`config.mk`:
```
export PLATFORM = asap7
export DESIGN_NAME = ee_prog_req
export DESIGN_NICKNAME = d
export VERILOG_FILES = /design/src/rtl/ee_prog_pkg.sv /design/src/rtl/ee_page_buf.sv /design/src/rtl/ee_prog_req.sv
export SDC_FILE = /design/constraint.sdc
export NUM_CORES = 1
export LEC_CHECK = 0
export BUFFER_PORTS_ARGS = -buffer_cell BUFx2_ASAP7_75t_R
export CORE_UTILIZATION = 40
export CORNER = BC
export CTS_CLUSTER_DIAMETER = 40
export DETAILED_ROUTE_END_ITERATION = 8
export GPL_ROUTABILITY_DRIVEN = 0
export MAX_ROUTING_LAYER = M5
export PLACE_DENSITY = 0.63
export SLEW_MARGIN = 15
export SYNTH_ARGS = -nofsm -noshare
export SYNTH_HDL_FRONTEND = slang
export SYNTH_SLANG_ARGS = --single-unit
```
`constraint.sdc`:
```
# times in ps, capacitances in fF
create_clock -name sys_clk -period 422 [get_ports sys_clk]
set_input_delay 21.1 -clock sys_clk [delete_from_list [all_inputs] [get_ports sys_clk]]
set_output_delay 21.1 -clock sys_clk [all_outputs]
set_load 2 [all_outputs]
```
`src/rtl/ee_prog_pkg.sv`:
```
// ---------------------------------------------------------------------------
// ee_prog_pkg
// Shared definitions for the EEPROM programming request controller:
//   - FSM state encoding of ee_prog_req
//   - default page depth, address width and watchdog limit
//   - page/byte write mode constants (value of wr_cmd_page)
//   - ee_col_w(): column pointer width for a given page depth (min. 1 bit)
// ---------------------------------------------------------------------------
package ee_prog_pkg;

    typedef enum logic [2:0] {
        ST_IDLE = 3'd0,
        ST_LOAD = 3'd1,
        ST_ARM  = 3'd2,
        ST_BUSY = 3'd3,
        ST_DONE = 3'd4
    } ee_state_t;

    localparam int EE_PAGE_BYTES = 16;
    localparam int EE_ADDR_W     = 12;
    localparam int EE_TMO_CYC    = 4096;

    localparam logic EE_MODE_PAGE = 1'b1;
    localparam logic EE_MODE_BYTE = 1'b0;

    // A single-byte page still needs a 1-bit pointer so the port is legal;
    // that pointer is held at 0 by the modulo increment.
    function automatic int ee_col_w(input int page_bytes);
        return (page_bytes > 1) ? $clog2(page_bytes) : 1;
    endfunction

endpackage

```
`src/rtl/ee_page_buf.sv`:
```
// ---------------------------------------------------------------------------
// ee_page_buf
// Page latch for the EEPROM programming path: PAGE_BYTES data bytes plus a
// byte-valid mask, a wrapping column pointer and the timer-driven clears.
//
// Ports
//   sys_clk, sys_rst   clock, asynchronous active-high reset
//   load               start of a new command: pointer <- load_col, mask <- 0
//   load_col           start column of the new command
//   wr_en              write wr_byte at the pointer, then advance the pointer
//   wr_byte            data byte
//   dact_clr           clear the mask (wins over a coincident write)
//   data_clr           clear the data bytes (wins over a coincident write)
//   flush              clear mask and data (empty frame discarded)
//   pg_data            registered page, byte i at [8i+7:8i]
//   pg_mask            registered byte-valid mask
//   mask_upd           mask as it will be after this cycle's write/clears,
//                      excluding load/flush; lets the FSM judge a frame end
//                      that coincides with its last data byte
// ---------------------------------------------------------------------------
module ee_page_buf
    import ee_prog_pkg::*;
#(
    parameter  int PAGE_BYTES = EE_PAGE_BYTES,
    localparam int COL_W      = ee_col_w(PAGE_BYTES)
) (
    input  logic                    sys_clk,
    input  logic                    sys_rst,
    input  logic                    load,
    input  logic [COL_W-1:0]        load_col,
    input  logic                    wr_en,
    input  logic [7:0]              wr_byte,
    input  logic                    dact_clr,
    input  logic                    data_clr,
    input  logic                    flush,
    output logic [8*PAGE_BYTES-1:0] pg_data,
    output logic [PAGE_BYTES-1:0]   pg_mask,
    output logic [PAGE_BYTES-1:0]   mask_upd
);

    logic [COL_W-1:0]      col_reg;
    logic [COL_W-1:0]      col_next;
    logic [PAGE_BYTES-1:0] mask_reg;
    logic [PAGE_BYTES-1:0] col_hot;
    logic                  wr_ok;

    // Either timer clear suppresses the byte and its mask bit entirely.
    assign wr_ok = wr_en && !dact_clr && !data_clr;

    // Modulo-PAGE_BYTES increment; also correct for non-full pointer ranges.
    assign col_next = (col_reg == COL_W'(PAGE_BYTES - 1)) ? '0 : col_reg + 1'b1;

    assign mask_upd = dact_clr ? '0 : (mask_reg | (wr_ok ? col_hot : '0));

    always_ff @(posedge sys_clk or posedge sys_rst) begin
        if (sys_rst) begin
            col_reg  <= '0;
            mask_reg <= '0;
        end else begin
            if (load) begin
                col_reg <= load_col;
            end else if (wr_en) begin
                col_reg <= col_next;
            end
            if (load || flush) begin
                mask_reg <= '0;
            end else begin
                mask_reg <= mask_upd;
            end
        end
    end

    generate
        for (genvar gi = 0; gi < PAGE_BYTES; gi++) begin : g_byte
            logic [7:0] byte_reg;

            assign col_hot[gi] = (col_reg == COL_W'(gi));

            always_ff @(posedge sys_clk or posedge sys_rst) begin
                if (sys_rst) begin
                    byte_reg <= '0;
                end else if (flush || data_clr) begin
                    byte_reg <= '0;
                end else if (wr_ok && col_hot[gi]) begin
                    byte_reg <= wr_byte;
                end
            end

            assign pg_data[8*gi +: 8] = byte_reg;
        end
    endgenerate

    assign pg_mask = mask_reg;

endmodule

```
`src/rtl/ee_prog_req.sv`:
```
// ---------------------------------------------------------------------------
// ee_prog_req
// Request-side controller of the EEPROM programming handshake. Collects the
// write frame from the SPI command decoder into a page latch, raises
// ee_wbusy_s towards the high-voltage programming timer at frame end, keeps
// the page frozen while the timer runs and releases on ee_wdone.
//
// Optional feature: define EE_PROG_TIMEOUT_EN to add a BUSY watchdog that
// abandons the request after TMO_CYC cycles without ee_wdone.
//
// Ports
//   sys_clk, sys_rst  clock, asynchronous active-high reset
//   wr_cmd_vld        write command decoded (pulse), qualified by wr_cmd_page
//   wr_cmd_page       1 = page write, 0 = byte write
//   wr_addr           start byte address
//   wr_data_vld       data byte received (pulse), byte on wr_data
//   wr_frm_end        host ended the frame (pulse)
//   ee_wdone          programming finished (pulse from the timer)
//   spi_dact_clr      timer pulse: clear byte-valid mask
//   spi_data_clr      timer pulse: clear data bytes
//   ee_wbusy_s        programming request level to the timer
//   ee_pg_addr        page base address (column bits 0)
//   ee_pg_data        latched page, byte i at [8i+7:8i]
//   ee_pg_mask        byte-valid mask
//   ee_wip            write-in-progress status (ARM, BUSY, DONE)
//   wr_rej            command/data byte rejected (pulse)
//   ee_err            sticky error, cleared by reset only
// All outputs are registered.
// ---------------------------------------------------------------------------
module ee_prog_req
    import ee_prog_pkg::*;
#(
    parameter int PAGE_BYTES = EE_PAGE_BYTES,
    parameter int ADDR_W     = EE_ADDR_W,
    parameter int TMO_CYC    = EE_TMO_CYC
) (
    input  logic                    sys_clk,
    input  logic                    sys_rst,
    input  logic                    wr_cmd_vld,
    input  logic                    wr_cmd_page,
    input  logic [ADDR_W-1:0]       wr_addr,
    input  logic                    wr_data_vld,
    input  logic [7:0]              wr_data,
    input  logic                    wr_frm_end,
    input  logic                    ee_wdone,
    input  logic                    spi_dact_clr,
    input  logic                    spi_data_clr,
    output logic                    ee_wbusy_s,
    output logic [ADDR_W-1:0]       ee_pg_addr,
    output logic [8*PAGE_BYTES-1:0] ee_pg_data,
    output logic [PAGE_BYTES-1:0]   ee_pg_mask,
    output logic                    ee_wip,
    output logic                    wr_rej,
    output logic                    ee_err
);

    localparam int                COL_W    = ee_col_w(PAGE_BYTES);
    localparam logic [ADDR_W-1:0] COL_MASK = ADDR_W'(PAGE_BYTES - 1);

    ee_state_t         state_reg, state_next;
    logic [ADDR_W-1:0] pg_addr_reg, pg_addr_next;
    logic              mode_reg, mode_next;
    logic              taken_reg, taken_next;     // byte mode: first byte already stored
    logic              wbusy_reg, wbusy_next;
    logic              wip_reg, wip_next;
    logic              rej_reg, rej_next;
    logic              err_reg, err_next;

    logic                  buf_load;
    logic                  buf_flush;
    logic                  buf_wr_en;
    logic                  byte_drop;
    logic                  hv_active;
    logic                  tmo_hit;
    logic [COL_W-1:0]      load_col;
    logic [PAGE_BYTES-1:0] mask_upd;

    assign load_col  = COL_W'(wr_addr) & COL_W'(PAGE_BYTES - 1);
    assign hv_active = (state_reg == ST_ARM) || (state_reg == ST_BUSY) || (state_reg == ST_DONE);

    // A command in the same cycle as a data byte restarts LOAD; the byte
    // belongs to the abandoned frame and is dropped silently.
    assign buf_wr_en = (state_reg == ST_LOAD) && wr_data_vld && !wr_cmd_vld &&
                       ((mode_reg == EE_MODE_PAGE) || !taken_reg);
    assign byte_drop = (state_reg == ST_LOAD) && wr_data_vld && !wr_cmd_vld &&
                       (mode_reg == EE_MODE_BYTE) && taken_reg;

`ifdef EE_PROG_TIMEOUT_EN
    localparam int CNT_W = $clog2(TMO_CYC + 1);

    logic [CNT_W-1:0] tmo_cnt_reg, tmo_cnt_next;

    // Counts BUSY cycles; leaves BUSY on the TMO_CYC-th one, so no wrap.
    assign tmo_cnt_next = (state_reg == ST_BUSY) ? tmo_cnt_reg + 1'b1 : '0;
    assign tmo_hit      = (state_reg == ST_BUSY) && (tmo_cnt_reg == CNT_W'(TMO_CYC - 1));

    always_ff @(posedge sys_clk or posedge sys_rst) begin
        if (sys_rst) begin
            tmo_cnt_reg <= '0;
        end else begin
            tmo_cnt_reg <= tmo_cnt_next;
        end
    end
`else
    logic tmo_unused;

    assign tmo_hit    = 1'b0;
    assign tmo_unused = (TMO_CYC != 0);
`endif

    always_comb begin
        state_next   = state_reg;
        pg_addr_next = pg_addr_reg;
        mode_next    = mode_reg;
        taken_next   = taken_reg;
        err_next     = err_reg;
        rej_next     = 1'b0;
        buf_load     = 1'b0;
        buf_flush    = 1'b0;

        case (state_reg)
            ST_IDLE, ST_LOAD: begin
                if (wr_cmd_vld) begin
                    // New command (or restart): new page, empty mask.
                    state_next   = ST_LOAD;
                    pg_addr_next = wr_addr & ~COL_MASK;
                    mode_next    = wr_cmd_page ? EE_MODE_PAGE : EE_MODE_BYTE;
                    taken_next   = 1'b0;
                    buf_load     = 1'b1;
                end else if (state_reg == ST_LOAD) begin
                    if (buf_wr_en) begin
                        taken_next = 1'b1;
                    end
                    if (byte_drop) begin
                        rej_next = 1'b1;
                        err_next = 1'b1;
                    end
                    if (wr_frm_end) begin
                        // mask_upd already includes a same-cycle byte.
                        if (|mask_upd) begin
                            state_next = ST_ARM;
                        end else begin
                            state_next = ST_IDLE;
                            buf_flush  = 1'b1;
                        end
                    end
                end
            end
            ST_ARM: begin
                state_next = ST_BUSY;
            end
            ST_BUSY: begin
                if (ee_wdone) begin
                    state_next = ST_DONE;
                end else if (tmo_hit) begin
                    state_next = ST_IDLE;
                    err_next   = 1'b1;
                end
            end
            ST_DONE: begin
                state_next = ST_IDLE;
            end
            default: begin
                state_next = ST_IDLE;
            end
        endcase

        if (hv_active && (wr_cmd_vld || wr_data_vld)) begin
            rej_next = 1'b1;
            err_next = 1'b1;
        end

        // Status flags follow the next state so they are registered yet
        // aligned with the state they describe.
        wbusy_next = (state_next == ST_ARM) || (state_next == ST_BUSY);
        wip_next   = (state_next == ST_ARM) || (state_next == ST_BUSY) ||
                     (state_next == ST_DONE);
    end

    always_ff @(posedge sys_clk or posedge sys_rst) begin
        if (sys_rst) begin
            state_reg   <= ST_IDLE;
            pg_addr_reg <= '0;
            mode_reg    <= EE_MODE_BYTE;
            taken_reg   <= 1'b0;
            wbusy_reg   <= 1'b0;
            wip_reg     <= 1'b0;
            rej_reg     <= 1'b0;
            err_reg     <= 1'b0;
        end else begin
            state_reg   <= state_next;
            pg_addr_reg <= pg_addr_next;
            mode_reg    <= mode_next;
            taken_reg   <= taken_next;
            wbusy_reg   <= wbusy_next;
            wip_reg     <= wip_next;
            rej_reg     <= rej_next;
            err_reg     <= err_next;
        end
    end

    ee_page_buf #(
        .PAGE_BYTES (PAGE_BYTES)
    ) u_page_buf (
        .sys_clk  (sys_clk),
        .sys_rst  (sys_rst),
        .load     (buf_load),
        .load_col (load_col),
        .wr_en    (buf_wr_en),
        .wr_byte  (wr_data),
        .dact_clr (spi_dact_clr),
        .data_clr (spi_data_clr),
        .flush    (buf_flush),
        .pg_data  (ee_pg_data),
        .pg_mask  (ee_pg_mask),
        .mask_upd (mask_upd)
    );

    assign ee_wbusy_s = wbusy_reg;
    assign ee_pg_addr = pg_addr_reg;
    assign ee_wip     = wip_reg;
    assign wr_rej     = rej_reg;
    assign ee_err     = err_reg;

endmodule

```
Yosys cells after proc, flatten, opt, wreduce, memory -nomap -nowiden. Index checks and enable logic that the tools add are counted.

Register bits: 165. Output and inout port bits: 160. Logic and storage cells: 182.

Add/subtract/negate cells: 1. Eq/ne operators: 23. Multiplexer cells: 65. Bitwise gates (word level): 2. Reductions and logical operators: 65.

Operators with widths (number): 8-bit two-way mux (32); 16-bit two-way mux (3); 2-bit nonzero test (22); 4-bit == test, second input constant (8); 1-bit logical AND (24); 1-bit two-way mux (21); 4-bit by 3-bit == test with 1-bit output, second input constant (4); 16-bit OR (1); 16-bit OR reduction (1); 3-bit by 2-bit == test with 1-bit output, second input constant (4); 3-bit two-way mux (4); 4-bit two-way mux (3); 3-bit case mux with 3 select lines (1); 4-bit by 2-bit == test with 1-bit output, second input constant (2); 1-bit logical OR (8); 3-bit == test, second input constant (2); 4-bit by 1-bit adder with 4-bit output, second input constant (1); 4-bit by 1-bit == test with 1-bit output, second input constant (1); 1-bit logical NOT (4); 4-bit logical NOT (1); 4-bit AND reduction (1); 3-bit by 1-bit == test with 1-bit output, second input constant (1); 3-bit logical NOT (1); 3-bit AND reduction (1); other kinds (5) (5).

Longest topological paths before layout. Gate-level depths: netlist of run 1.

Word-level depth: 18. Mapped depth: 11. Depth with buffers taken out: 7.

By module. From an unflattened synthesis of run 1, not the netlist that was laid out.

Cells, all modules: 812. Area, all modules: 117.442 µm².

By module, submodules not included: ee_page_buf (times used 1, cells an instance 726, area an instance 105.734 µm²); ee_prog_req (times used 1, cells an instance 86, area an instance 11.708 µm²).

Worst setup path before layout of run 1. OpenSTA, ideal clock, no wires.

Kind: register to register. From: register state_reg[1]. To: register u_page_buf.g_byte[15].byte_reg[0]. Library setup time: 14.8 ps. Arrival time: 252.7 ps. Path slack: 154.5 ps. Cell stages (with the launch flop): 11. Period minus slack after synthesis: 267.5 ps. Path through: DFFASRHQNx1 -> BUFx4f -> INVx4 -> OR4x2 -> OR5x1 -> OA21x2 -> AND5x1 -> AOI21x1 -> BUFx6f -> BUFx6f -> OA211x2.

Word-level cells in the longest chain between the ends: 17. Elaborated cells between the ends (all ways): 21.

RTL lines: start, declared (line ee_prog_req.sv:60) `ee_state_t state_reg, state_next;`; start signal, assigned (line ee_prog_req.sv:191) `state_reg <= state_next;`; 3-bit by 1-bit == test with 1-bit output (line ee_prog_req.sv:83, ee_prog_req.sv:121, ee_prog_req.sv:130); 1-bit logical AND (3 in a row) (line ee_prog_req.sv:83) `assign buf_wr_en = (state_reg == ST_LOAD) && wr_data_vld && !wr_cmd_vld &&`; 1-bit logical AND (2 in a row) (line ee_page_buf.sv:48) `assign wr_ok = wr_en && !dact_clr && !data_clr;`; 16-bit two-way mux (line ee_page_buf.sv:53) `assign mask_upd = dact_clr ? '0 : (mask_reg | (wr_ok ? col_hot : '0));`; 16-bit OR (line ee_page_buf.sv:53); 16-bit two-way mux (line ee_page_buf.sv:53); 16-bit OR reduction (line ee_prog_req.sv:140) `if (|mask_upd) begin`; 1-bit two-way mux (line ee_prog_req.sv:140); 1-bit two-way mux (line ee_prog_req.sv:138) `if (wr_frm_end) begin`; 1-bit two-way mux (line ee_prog_req.sv:130) `end else if (state_reg == ST_LOAD) begin`; 1-bit two-way mux (line ee_prog_req.sv:123) `if (wr_cmd_vld) begin`; 1-bit two-way mux (line ee_prog_req.sv:121) `case (state_reg)`; 1-bit logical OR (line ee_page_buf.sv:82) `end else if (flush || data_clr) begin`; 8-bit two-way mux / 2-bit nonzero test (equally long branches); end signal, assigned (line ee_page_buf.sv:85) `byte_reg <= wr_byte;`; end, declared (line ee_page_buf.sv:75) `logic [7:0] byte_reg;`.

Parallel ways exist; a longest one is shown, timed or not. A chain may end at the register's enable or synchronous reset.

Worst setup path in the final report of run 1.
From: register state_reg[2]. To: register u_page_buf.g_byte[14].byte_reg[0].

Word-level cells in the longest chain between the ends: 17. Elaborated cells between the ends (all ways): 21.

RTL lines (line): 3-bit by 1-bit == test with 1-bit output (ee_prog_req.sv:83, ee_prog_req.sv:121, ee_prog_req.sv:130); 1-bit logical AND (3 in a row) (ee_prog_req.sv:83); 1-bit logical AND (2 in a row) (ee_page_buf.sv:48); 16-bit two-way mux (ee_page_buf.sv:53); 16-bit OR (ee_page_buf.sv:53); 16-bit two-way mux (ee_page_buf.sv:53); 16-bit OR reduction (ee_prog_req.sv:140); 1-bit two-way mux (ee_prog_req.sv:140); 1-bit two-way mux (ee_prog_req.sv:138); 1-bit two-way mux (ee_prog_req.sv:130); 1-bit two-way mux (ee_prog_req.sv:123); 1-bit two-way mux (ee_prog_req.sv:121); 1-bit logical OR (ee_page_buf.sv:82); 8-bit two-way mux / 2-bit nonzero test (equally long branches); end signal, assigned (ee_page_buf.sv:85); end, declared (ee_page_buf.sv:75).

Parallel ways exist; a longest one is shown, timed or not.

==> flow_metrics.tcl, run 1 <==
set metrics [dict create \
    placementRows 65 \
    overflow 0 \
    cts-resized-gates 0 \
    port_buffers 184 \
    nNetsFinal 1317 \
    numCtsBuffers 17 \
    start_kind "flop" \
    clock_latency_ps 65 \
    wirelength_m2_um 1230 \
    fin_crit_ps 354 \
    fp.dieH_um 19.9 \
    relSlewSlack_pct 4.38 \
    cap_violations 0 \
    grt_start_max_net_pins 100 \
    timing.critical_path.slowest_stage_cell "DFFASRHQNx1" \
    area_delta_synth_final_pct 22.0 \
    status "finished, violations left" \
    globalRouteTotalUtil_pct 12.4 \
    synth_compound_area_share_pct 23.7 \
    drive_gt1_share_pct 35.7 \
    drtIter0Drc 345 \
    fin_skew_ps 5.96 \
    cts-htree-levels 4 \
    place_ws_ps 87.3 \
    start_util_pct 41.0 \
    total_power_mw 1.08 \
    n_fill_cell 1719 \
    worstPathArrival_ps 401 \
    peakVddDrop_mv 2.67 \
    synth_comb_area_leader "compound AO/OA/AOI/OAI gates" \
    cp.required_ps 469 \
    grt_pass1_wl_um 4760 \
    avgSynthCellArea_um2 0.136 \
    fp.dieW_um 19.9 \
    max_freq_mhz 2830 \
    path_class "reg2reg" \
    wl_per_cell_um 2.21 \
    yosysSeqAreaShare_pct 48.5 \
    cts_buffer_depth 2 \
    synth_cells 945 \
    min_path_type "in2async" \
    synthSimpleGateAreaFrac_pct 15.6 \
    post-dp-hpwl_um 2050 \
    coreArea_um2 313 \
    num_vias 9890 \
    crit_buf_inv 3 \
    worst_slack_ps 68.5 \
    path_max_fanout 60 \
    dr_wl_m3_um 1530 \
    period_share_pct 83.8 \
    synth_xor_area_share_pct 0.375 \
    power_density_nw_per_um2 6880 \
    yosys_warnings 1 \
    cts_root_buffer "BUFx4" \
    cp_top_family "simple AND/OR/NAND/NOR gates" \
    synth_seq_cells 164 \
    cp.depth 9 \
    largest_reg_flops 128 \
    die_area_um2 396 \
    holdBufCountCts 45 \
    grt_pass1_vias 8960 \
    routed_wl_um 3160 \
    firstDrtPassIters 4 \
    cp_cell_sequence "INVx1 > OR4x2 > OR4x1 > BUFx3 > AND4x1 > AND5x1 > AOI21x1 > BUFx3 > OA211x2" \
    reg2reg_depth 9 \
    cts_setup_buffers 0 \
    top_layer_used "M5" \
    endpoint_kind "flop" \
    leakage_nw 83.9 \
    cts_tree "built" \
    clk_pin_slew_ps 17 \
    holdWs_ps -0.915 \
    tightestPinTransition_ps 306 \
    slowest_delay_ps 61 \
    wl_m4_um 308 \
    synth_area_um2 128 \
    mostFrequentLayoutCells "BUFx2 (235), INVx1 (170), DFFASRHQNx1 (164), TIEHIx1 (164), NOR2x1 (136)" \
    violations "negative hold slack" \
    io_pins 189 \
    final_common_cell "BUFx2" \
    cp_common_cell "BUFx3" \
    clock_sinks 164 \
    ant_nets 0 \
    hold_violations 2 \
    rsz0062_at_grt "false" \
    slew_violations 0 \
    setup_viol 0 \
    drc 0 \
    ys_types 28 \
    finalSetupTns_ps 0 \
    synthAdderAreaFrac_pct 0 \
    antenna_cells 0 \
    vias_per_cell 6.91 \
]
==> metal layers <==
layer	vias to the layer above	GRT usage, %
M1	3631	-
M2	5516	22.8
M3	638	19.1
M4	105	2.78
M5	0	2.02
M6	0	-
M7	-	-
==> worst register-to-register path, stage by stage, from the launching register on <==
cell and delay, ps:
DFFASRHQNx1 61, INVx1 20, OR4x2 41, OR4x1 29
BUFx3 25, AND4x1 21, AND5x1 19, AOI21x1 15
BUFx3 48, OA211x2 57
==> power breakdown <==
| group | internal, mW | leakage (nW) | switching, mW |
|---|---|---|---|
| clock | 0.294 | 4.91 | 0.261 |
| sequential | 0.348 | 16.6 | 0.0135 |
| combinational | 0.0542 | 62.3 | 0.105 |
| total | 0.697 | 83.9 | 0.379 |
==> worst paths after layout <==
path	slack [ps]	startpoint	to
hold / removal	-0.9	sys_rst	u_page_buf.g_byte[7].byte_reg[3]
setup / recovery	68	state_reg[2]	u_page_buf.g_byte[14].byte_reg[0]
setup reg to reg	68	state_reg[2]	u_page_buf.g_byte[14].byte_reg[0]
max in group asynchronous	257	sys_rst	u_page_buf.g_byte[13].byte_reg[3]
hold reg to reg	45	u_page_buf.pg_mask[15]	u_page_buf.pg_mask[15]
min in group sys_clk	3	ee_wdone	state_reg[1]
==> logic make-up after synthesis <==
kind of cell    Yosys count
compound gates          295
buf+inv                 261
simple gates            220
flops                   164
xor+xnor                  3
other cells               2
==> cells in the mapped netlist <==
| cell | count | area share, % |
|---|---|---|
| OAI21x1 | 1 | 0.091 |
| NOR2x1 | 136 | 9.3 |
| OA21x2 | 31 | 2.5 |
| XNOR2x2 | 3 | 0.38 |
| OR2x2 | 6 | 0.41 |
| OR4x2 | 1 | 0.091 |
| AND3x1 | 2 | 0.14 |
| AND5x1 | 19 | 1.7 |
| OA211x2 | 131 | 12 |
| AO32x1 | 3 | 0.27 |
| AND2x2 | 10 | 0.68 |
| DFFASRHQNx1 | 164 | 49 |
| INVx4 | 1 | 0.068 |
| AO21x1 | 125 | 8.5 |
| TIELOx1 | 1 | 0.034 |
| OR4x1 | 1 | 0.080 |
| OA31x2 | 1 | 0.17 |
| AND4x1 | 7 | 0.56 |
| NAND2x1 | 24 | 1.6 |
| BUFx3 | 1 | 0.068 |
| AOI21x1 | 3 | 0.27 |
| OR3x1 | 11 | 0.75 |
| TIEHIx1 | 1 | 0.034 |
| BUFx2 | 74 | 4.2 |
| INVx1 | 172 | 5.9 |
| BUFx6f | 12 | 1.4 |
| OR5x1 | 3 | 0.27 |
| BUFx4f | 1 | 0.091 |
==> through the flow <==
step	std cells	utilization [%]	instance area (µm²)	hold slack, ps
CTS	1425	49.9	156	0.145
detailed placement	1348	46.8	146	36.8
finish	1431	50.0	156	-0.915
global route	1431	50.0	156	1.11
global placement	1348	46.8	146	37.4
floorplan	1111	-	135	21.4
==> final cells by class <==
cell class | instances | area [µm²] | share of cell area, %
Timing Repair Buffer | 246 | 18.3 | 11.7
Multi-Input combinational cell | 518 | 50.9 | 32.6
Tie cell | 168 | 7.35 | 4.70
Clock inverter | 12 | 2.10 | 1.34
Tap cell | 130 | 3.79 | 2.42
Inverter | 173 | 7.65 | 4.90
Sequential cell | 164 | 62.2 | 39.8
Clock buffer | 20 | 4.07 | 2.60
Note: power is estimated with default switching activity, not from simulation.
==> run 2, diff against run 1 <==
--- a/config.mk
+++ b/config.mk
@@ -12,7 +12,7 @@
 export DETAILED_ROUTE_END_ITERATION = 8
 export GPL_ROUTABILITY_DRIVEN = 0
 export MAX_ROUTING_LAYER = M5
-export PLACE_DENSITY = 0.63
+export PLACE_DENSITY = 0.65
 export SLEW_MARGIN = 15
 export SYNTH_ARGS = -nofsm -noshare
 export SYNTH_HDL_FRONTEND = slang
==> constraint.sdc (replaced) <==
# times in ps, capacitances in fF
create_clock -name sys_clk -period 295 [get_ports sys_clk]
set_input_delay 14.75 -clock sys_clk [delete_from_list [all_inputs] [get_ports sys_clk]]
set_output_delay 14.75 -clock sys_clk [all_outputs]
set_load 2 [all_outputs]
==> run 2 against run 1 <==
The flow now finishes without violations. Setup slack got worse by 67 ps. Clock power grew 36%. Routed wire length grew 0.41%. Sequential cell count did not move. Utilization is 1.3 points higher. Sequential power increased by 42%. Critical path type unchanged. Largest cell class unchanged.
==> flow_metrics.tcl, run 2 (synthesis gave the netlist of run 1 again) <==
set metrics [dict create \
    place_ws_ps 14.6 \
    status "finished, final reports clean" \
    power_density_nw_per_um2 9500 \
    start_kind "flop" \
    cp.required_ps 342 \
    sw_frac_of_total_pct 35.0 \
    mostFrequentLayoutCells "BUFx2 (252), INVx1 (170), DFFASRHQNx1 (164), TIEHIx1 (164), NOR2x1 (136)" \
    multi_input_area_um2 50.9 \
    final_common_cell "BUFx2" \
    rrSetupSlack_ps 1 \
    max_freq_mhz 3400 \
    grt_pass1_wl_um 4830 \
    intPower_uw 991 \
    drtIter0Drc 317 \
    fin_skew_ps 5.50 \
    relSlewSlack_pct 31.7 \
    clock_sinks 164 \
    cts-htree-levels 4 \
    cts_root_buffer "BUFx4" \
    slew_violations 0 \
    rsz0062_at_grt "false" \
    wl_per_cell_um 2.15 \
    clk_pin_slew_ps 14 \
    clock_latency_ps 65 \
    worst_slack_ps 1.18 \
    path_class "reg2reg" \
    setup_viol 0 \
    routed_wl_um 3180 \
    worstPathArrival_ps 341 \
    io_pins 189 \
    seq_area_um2 62.2 \
    endpoint_kind "flop" \
    period_share_pct 99.6 \
    drive_gt1_share_pct 37.8 \
    n_fill_cell 1697 \
    fin_util_pct 51.3 \
    post-dp-hpwl_um 2050 \
    die_area_um2 396 \
    overflow 0 \
    largest_reg_flops 128 \
    port_buffers 184 \
    path_max_fanout 52 \
    num_vias 10006 \
    pwr-share-comb_pct 16.9 \
    cap_violations 0 \
    start_util_pct 41.0 \
    nNetsFinal 1362 \
    numCtsBuffers 17 \
    fp.dieW_um 19.9 \
    hold_violations 0 \
    fp.dieH_um 19.9 \
    p_sw_uw 533 \
    clock_power_share_pct 49.5 \
    p_seq_share_pct 33.6 \
    drc 0 \
    grt_start_max_net_pins 79 \
    placementRows 65 \
    cts_tree "built" \
    tightestPinTransition_ps 219 \
    globalRouteTotalUtil_pct 12.5 \
    placed_cell_area_um2 149 \
    vias_per_cell 6.78 \
    antenna_cells 0 \
    leakage_nw 88.5 \
    cts-resized-gates 0 \
    min_path_type "in2async" \
    ant_nets 0 \
    design_area_um2 160 \
    coreArea_um2 313 \
    peakVddDrop_mv 4.02 \
    finalSetupTns_ps 0 \
    area_delta_synth_final_pct 25.2 \
    grt_pass1_vias 9132 \
    firstDrtPassIters 4 \
    fin_crit_ps 294 \
    cts_buffer_depth 2 \
]
-- run 2: cell types whose count changed in the layout (fill, tap and decap cells not counted), sizes merged --
cell,before,now
BUF,266,311
CKINVDC,4,3
-- run 2: metal layers --
metal / wire, µm / GRT usage [%] / vias to the layer above / share of wire [%]
M6: 0 / - / 0 / 0
M7: 0 / - / - / 0
M4: 309 / 2.62 / 112 / 9.7
M3: 1540 / 18.9 / 619 / 48
M2: 1230 / 23.4 / 5555 / 39
M1: - / - / 3720 / -
M5: 102 / 2.15 / 0 / 3.2
-- run 2: final cells by class --
class / instances / share of cell area [%]
flip-flops and latches: 164 / 38.7
multi-input cells: 518 / 31.7
repair buffers: 291 / 14.3
clock inverters: 11 / 1.06
inverters: 173 / 4.77
clock buffers: 20 / 2.43
tie cells: 168 / 4.58
well taps: 130 / 2.36
-- run 2: worst max-delay path: stages (launching register included) --
cell         delay [ps]
DFFASRHQNx1          50
INVx4                10
OR4x2                39
BUFx3                18
OR4x1                28
AND4x1               15
AND5x1               19
AOI21x1              12
BUFx3                15
BUFx6f               20
OA211x2              30
-- run 2: stage by stage --
step | total power [mW] | cells | hold slack (ps)
global route | 1.57 | 1475 | 4.58
global placement | 0.744 | 1370 | 30.0
finish | 1.52 | 1475 | 0.0212
detailed placement | 0.745 | 1370 | 30.1
CTS | 1.52 | 1468 | 4.69
floorplan | 0.708 | 1111 | 15.1
-- run 2: final timing paths --
check                                       start                                 to  cells after the start
hold reg to reg            u_page_buf.pg_mask[15]             u_page_buf.pg_mask[15]                      1
hold / removal                            sys_rst  u_page_buf.g_byte[13].byte_reg[3]                      5
min in group sys_clk                   wr_data[7]   u_page_buf.g_byte[4].byte_reg[7]                      3
setup / recovery                     state_reg[1]  u_page_buf.g_byte[15].byte_reg[7]                     10
setup reg to reg                     state_reg[1]  u_page_buf.g_byte[15].byte_reg[7]                     10
max in group asynchronous                 sys_rst              u_page_buf.col_reg[0]                      6
-- run 2: repair_timing --
action                                  4_1_cts  5_1_grt
endpoints found under the setup margin        0       72
endpoints found under the hold margin        77        0
hold buffers                                 67        0
setup buffers                                 0        6
-- run 2: power groups by stage --
stage	Sequential, mW	Combinational, mW	Clock (mW)
finish	0.513	0.257	0.755
global route	0.513	0.270	0.787
CTS	0.515	0.244	0.759
detailed placement	0.527	0.218	0
global placement	0.527	0.218	0
floorplan	0.519	0.190	0
==> run 3, diff against run 2 <==
--- a/config.mk
+++ b/config.mk
@@ -5,6 +5,7 @@
 export SDC_FILE = /design/constraint.sdc
 export NUM_CORES = 1
 export LEC_CHECK = 0
+export ABC_AREA = 1
 export BUFFER_PORTS_ARGS = -buffer_cell BUFx2_ASAP7_75t_R
 export CORE_UTILIZATION = 40
 export CORNER = BC
@@ -12,7 +13,7 @@
 export DETAILED_ROUTE_END_ITERATION = 8
 export GPL_ROUTABILITY_DRIVEN = 0
 export MAX_ROUTING_LAYER = M5
-export PLACE_DENSITY = 0.65
+export PLACE_DENSITY = 0.64
 export SLEW_MARGIN = 15
 export SYNTH_ARGS = -nofsm -noshare
 export SYNTH_HDL_FRONTEND = slang
==> run 3 against run 2 <==
The run now ends with negative setup slack unresolved. Die area rose by 18%. Combinational power rose by 60%. Sequential power barely moved. Clock power rose by 2%. Sequential cell count did not move. Synthesized cell count rose by 1.5%. Via count fell by 0.98%. Register-to-register slack got worse by 6 ps. Largest cell class is now multi-input gates.
==> flow_metrics.tcl, run 3 <==
set metrics [dict create \
    status "finished, violations left" \
    violations "negative setup slack" \
    nNetsFinal 1426 \
    final_common_cell "BUFx2" \
    clk_pin_slew_ps 14 \
    cts-htree-levels 4 \
    cap_violations 0 \
    placed_cell_area_um2 175 \
    path_max_fanout 8 \
    endpoint_kind "flop" \
    avgSynthCellArea_um2 0.160 \
    fp.dieW_um 21.6 \
    grt_start_max_net_pins 71 \
    clock_sinks 164 \
    wl_per_cell_um 2.16 \
    num_vias 9908 \
    place_ws_ps -3.60 \
    ys_types 30 \
    synth_cells 959 \
    routed_wl_um 3350 \
    cts_root_buffer "BUFx4" \
    start_util_pct 40.4 \
    synthTopCellsByArea "DFFASRHQNx1 (40%), NAND3x1 (25%), NAND2x1 (6.0%)" \
    io_pins 189 \
    worst_slack_ps -4.49 \
    peakVddDrop_mv 3.96 \
    cts_buffer_depth 2 \
    mostFrequentLayoutCells "BUFx2 (253), NAND3x1 (209), INVx1 (182)" \
    ys_async_sr_fraction_pct 100 \
    yosysSeqAreaShare_pct 40.4 \
    cp_top_family "simple AND/OR/NAND/NOR gates" \
    ys_top_cells_by_count "NAND3x1 (236), INVx1 (183), DFFASRHQNx1 (164), NAND2x1 (105), BUFx2 (35)" \
    relSlewSlack_pct 25.4 \
    timing.critical_path.slowest_stage_cell "DFFASRHQNx1" \
    max_freq_mhz 3340 \
    cp_cell_sequence "NAND2x2 > NOR3x2 > NAND3x2 > NOR2x2 > BUFx6f > AOI21x1 > AOI21x1 > NOR2x1 > NAND2x1 > NOR2x1 > AOI21x1 > BUFx6f > BUFx12f > BUFx16f > NAND3x1 > NAND2x1" \
    drive_gt1_share_pct 33.9 \
    crit_buf_inv 4 \
    period_share_pct 102 \
    rsz0062_at_grt "true" \
    yosys_warnings 1 \
    largest_reg_flops 128 \
    port_buffers 184 \
    fin_skew_ps 7.36 \
    overflow 0 \
    start_kind "flop" \
    slowest_delay_ps 50 \
    post-dp-hpwl_um 2320 \
    synth_area_um2 154 \
    path_class "reg2reg" \
    drc 0 \
    hold_violations 0 \
    ys.flop_type "DFFASRHQNx1" \
    coreArea_um2 380 \
    min_path_type "in2reg" \
    area_delta_synth_final_pct 25.0 \
    drtIter0Drc 187 \
    die_area_um2 467 \
    globalRouteTotalUtil_pct 11.7 \
    power_density_nw_per_um2 8820 \
    slew_violations 0 \
    grt_pass1_wl_um 5140 \
    cp-startpoint "state_reg[1]" \
    ant_nets 0 \
    yosysMostFrequentCell "NAND3x1" \
    cts_tree "built" \
    n_fill_cell 1876 \
    vias_per_cell 6.38 \
    fin_crit_ps 299 \
    rrSetupSlack_ps -4 \
    setup_viol 46 \
    grt_pass1_vias 9093 \
    synth_top_area_share_pct 40.4 \
    leakage_nw 102 \
    antenna_cells 0 \
    rr_startpoint "state_reg[1]" \
    worstPathArrival_ps 354 \
    numCtsBuffers 17 \
    synth_seq_cells 164 \
    clock_latency_ps 67 \
    tightestPinTransition_ps 239 \
    cp_common_cell "AOI21x1" \
    cp.required_ps 349 \
    placementRows 72 \
    yosysTopAreaCell "DFFASRHQNx1" \
    design_area_um2 192 \
    finalSetupTns_ps -91.5 \
    firstDrtPassIters 6 \
    hp-start "wr_data[7]" \
    fp.dieH_um 21.6 \
]
==> run 3: changes by cell type in the layout (fill, tap and decap cells not counted), sizes merged, moves of 42 or more <==
cell,previous run,this run
OA211,131,0
NOR2,136,27
BUF,311,353
AO21,125,19
NAND3,0,257
NAND2,24,136
==> run 3: cell type report <==
type / count / area [µm²] / area share (%)
Tap cell: 144 / 4.20 / 2.19
Sequential cell: 164 / 62.2 / 32.4
Multi-Input combinational cell: 532 / 75.8 / 39.5
Inverter: 184 / 8.09 / 4.21
Clock inverter: 9 / 0.816 / 0.425
Timing Repair Buffer: 330 / 29.4 / 15.3
Clock buffer: 23 / 4.27 / 2.22
Tie cell: 168 / 7.35 / 3.83
==> run 3: what timing repair did <==
| action | 4_1_cts | 5_1_grt |
|---|---|---|
| setup endpoints to repair | 108 | 128 |
| pin swaps | 11 | 9 |
| resized for setup | 35 | 23 |
| hold endpoints to repair | 188 | 0 |
| cloned | 5 | 3 |
| hold buffers | 66 | 0 |
| setup buffers | 7 | 10 |
==> run 3: per-stage QoR <==
step                power (mW)  utilization (%)  hold WS, ps  cells
global placement         0.865             46.1         25.1   1431
finish                    1.69             50.6         3.13   1554
floorplan                0.846                -         14.6   1125
detailed placement       0.866             46.1         25.1   1431
CTS                       1.68             49.6         2.00   1541
global route              1.75             50.6         2.02   1554
==> run 3: path summary, 6_finish.rpt <==
kind                                                endpoint  cells past startpoint
setup / recovery           u_page_buf.g_byte[14].byte_reg[4]                     16
hold / removal             u_page_buf.g_byte[14].byte_reg[7]                      3
setup reg to reg           u_page_buf.g_byte[14].byte_reg[4]                     16
hold reg to reg                                    taken_reg                      1
max in group asynchronous   u_page_buf.g_byte[1].byte_reg[5]                      7
min in group asynchronous                             ee_err                      7
==> run 3: cell families (layout without fill, tap and decap cells) <==
family | after synthesis | count (layout) | share of synthesized area [%]
DFF | 164 | 164 | 40.4
buffers and inverters | 261 | 546 | 12.5
other | 2 | 168 | 0.0569
AOI/OAI and AO/OA | 51 | 51 | 3.50
and+or+nand+nor | 481 | 481 | 43.5
==> run 3: per-layer routing <==
| metal | track usage (%) | routed length (µm) | vias to the layer above |
|---|---|---|---|
| M6 | - | 0 | 0 |
| M4 | 3.51 | 316 | 120 |
| M7 | - | 0 | - |
| M5 | 2.38 | 101 | 0 |
| M3 | 17.5 | 1640 | 515 |
| M1 | - | - | 3631 |
| M2 | 20.7 | 1290 | 5642 |
==> run 3: worst register-to-register path: cells and delay by family (launching register included) <==
family          cells  stage delay (ps)
flops               1               50
buf+inv             4               80
simple gates        9              118
compound gates      3               42
==> run 3: power by group <==
group | switching, mW | leakage (nW) | internal (mW) | total [mW]
logic | 0.262 | 81.2 | 0.149 | 0.411
clock network | 0.348 | 4.60 | 0.420 | 0.769
registers | 0.0156 | 16.6 | 0.499 | 0.514
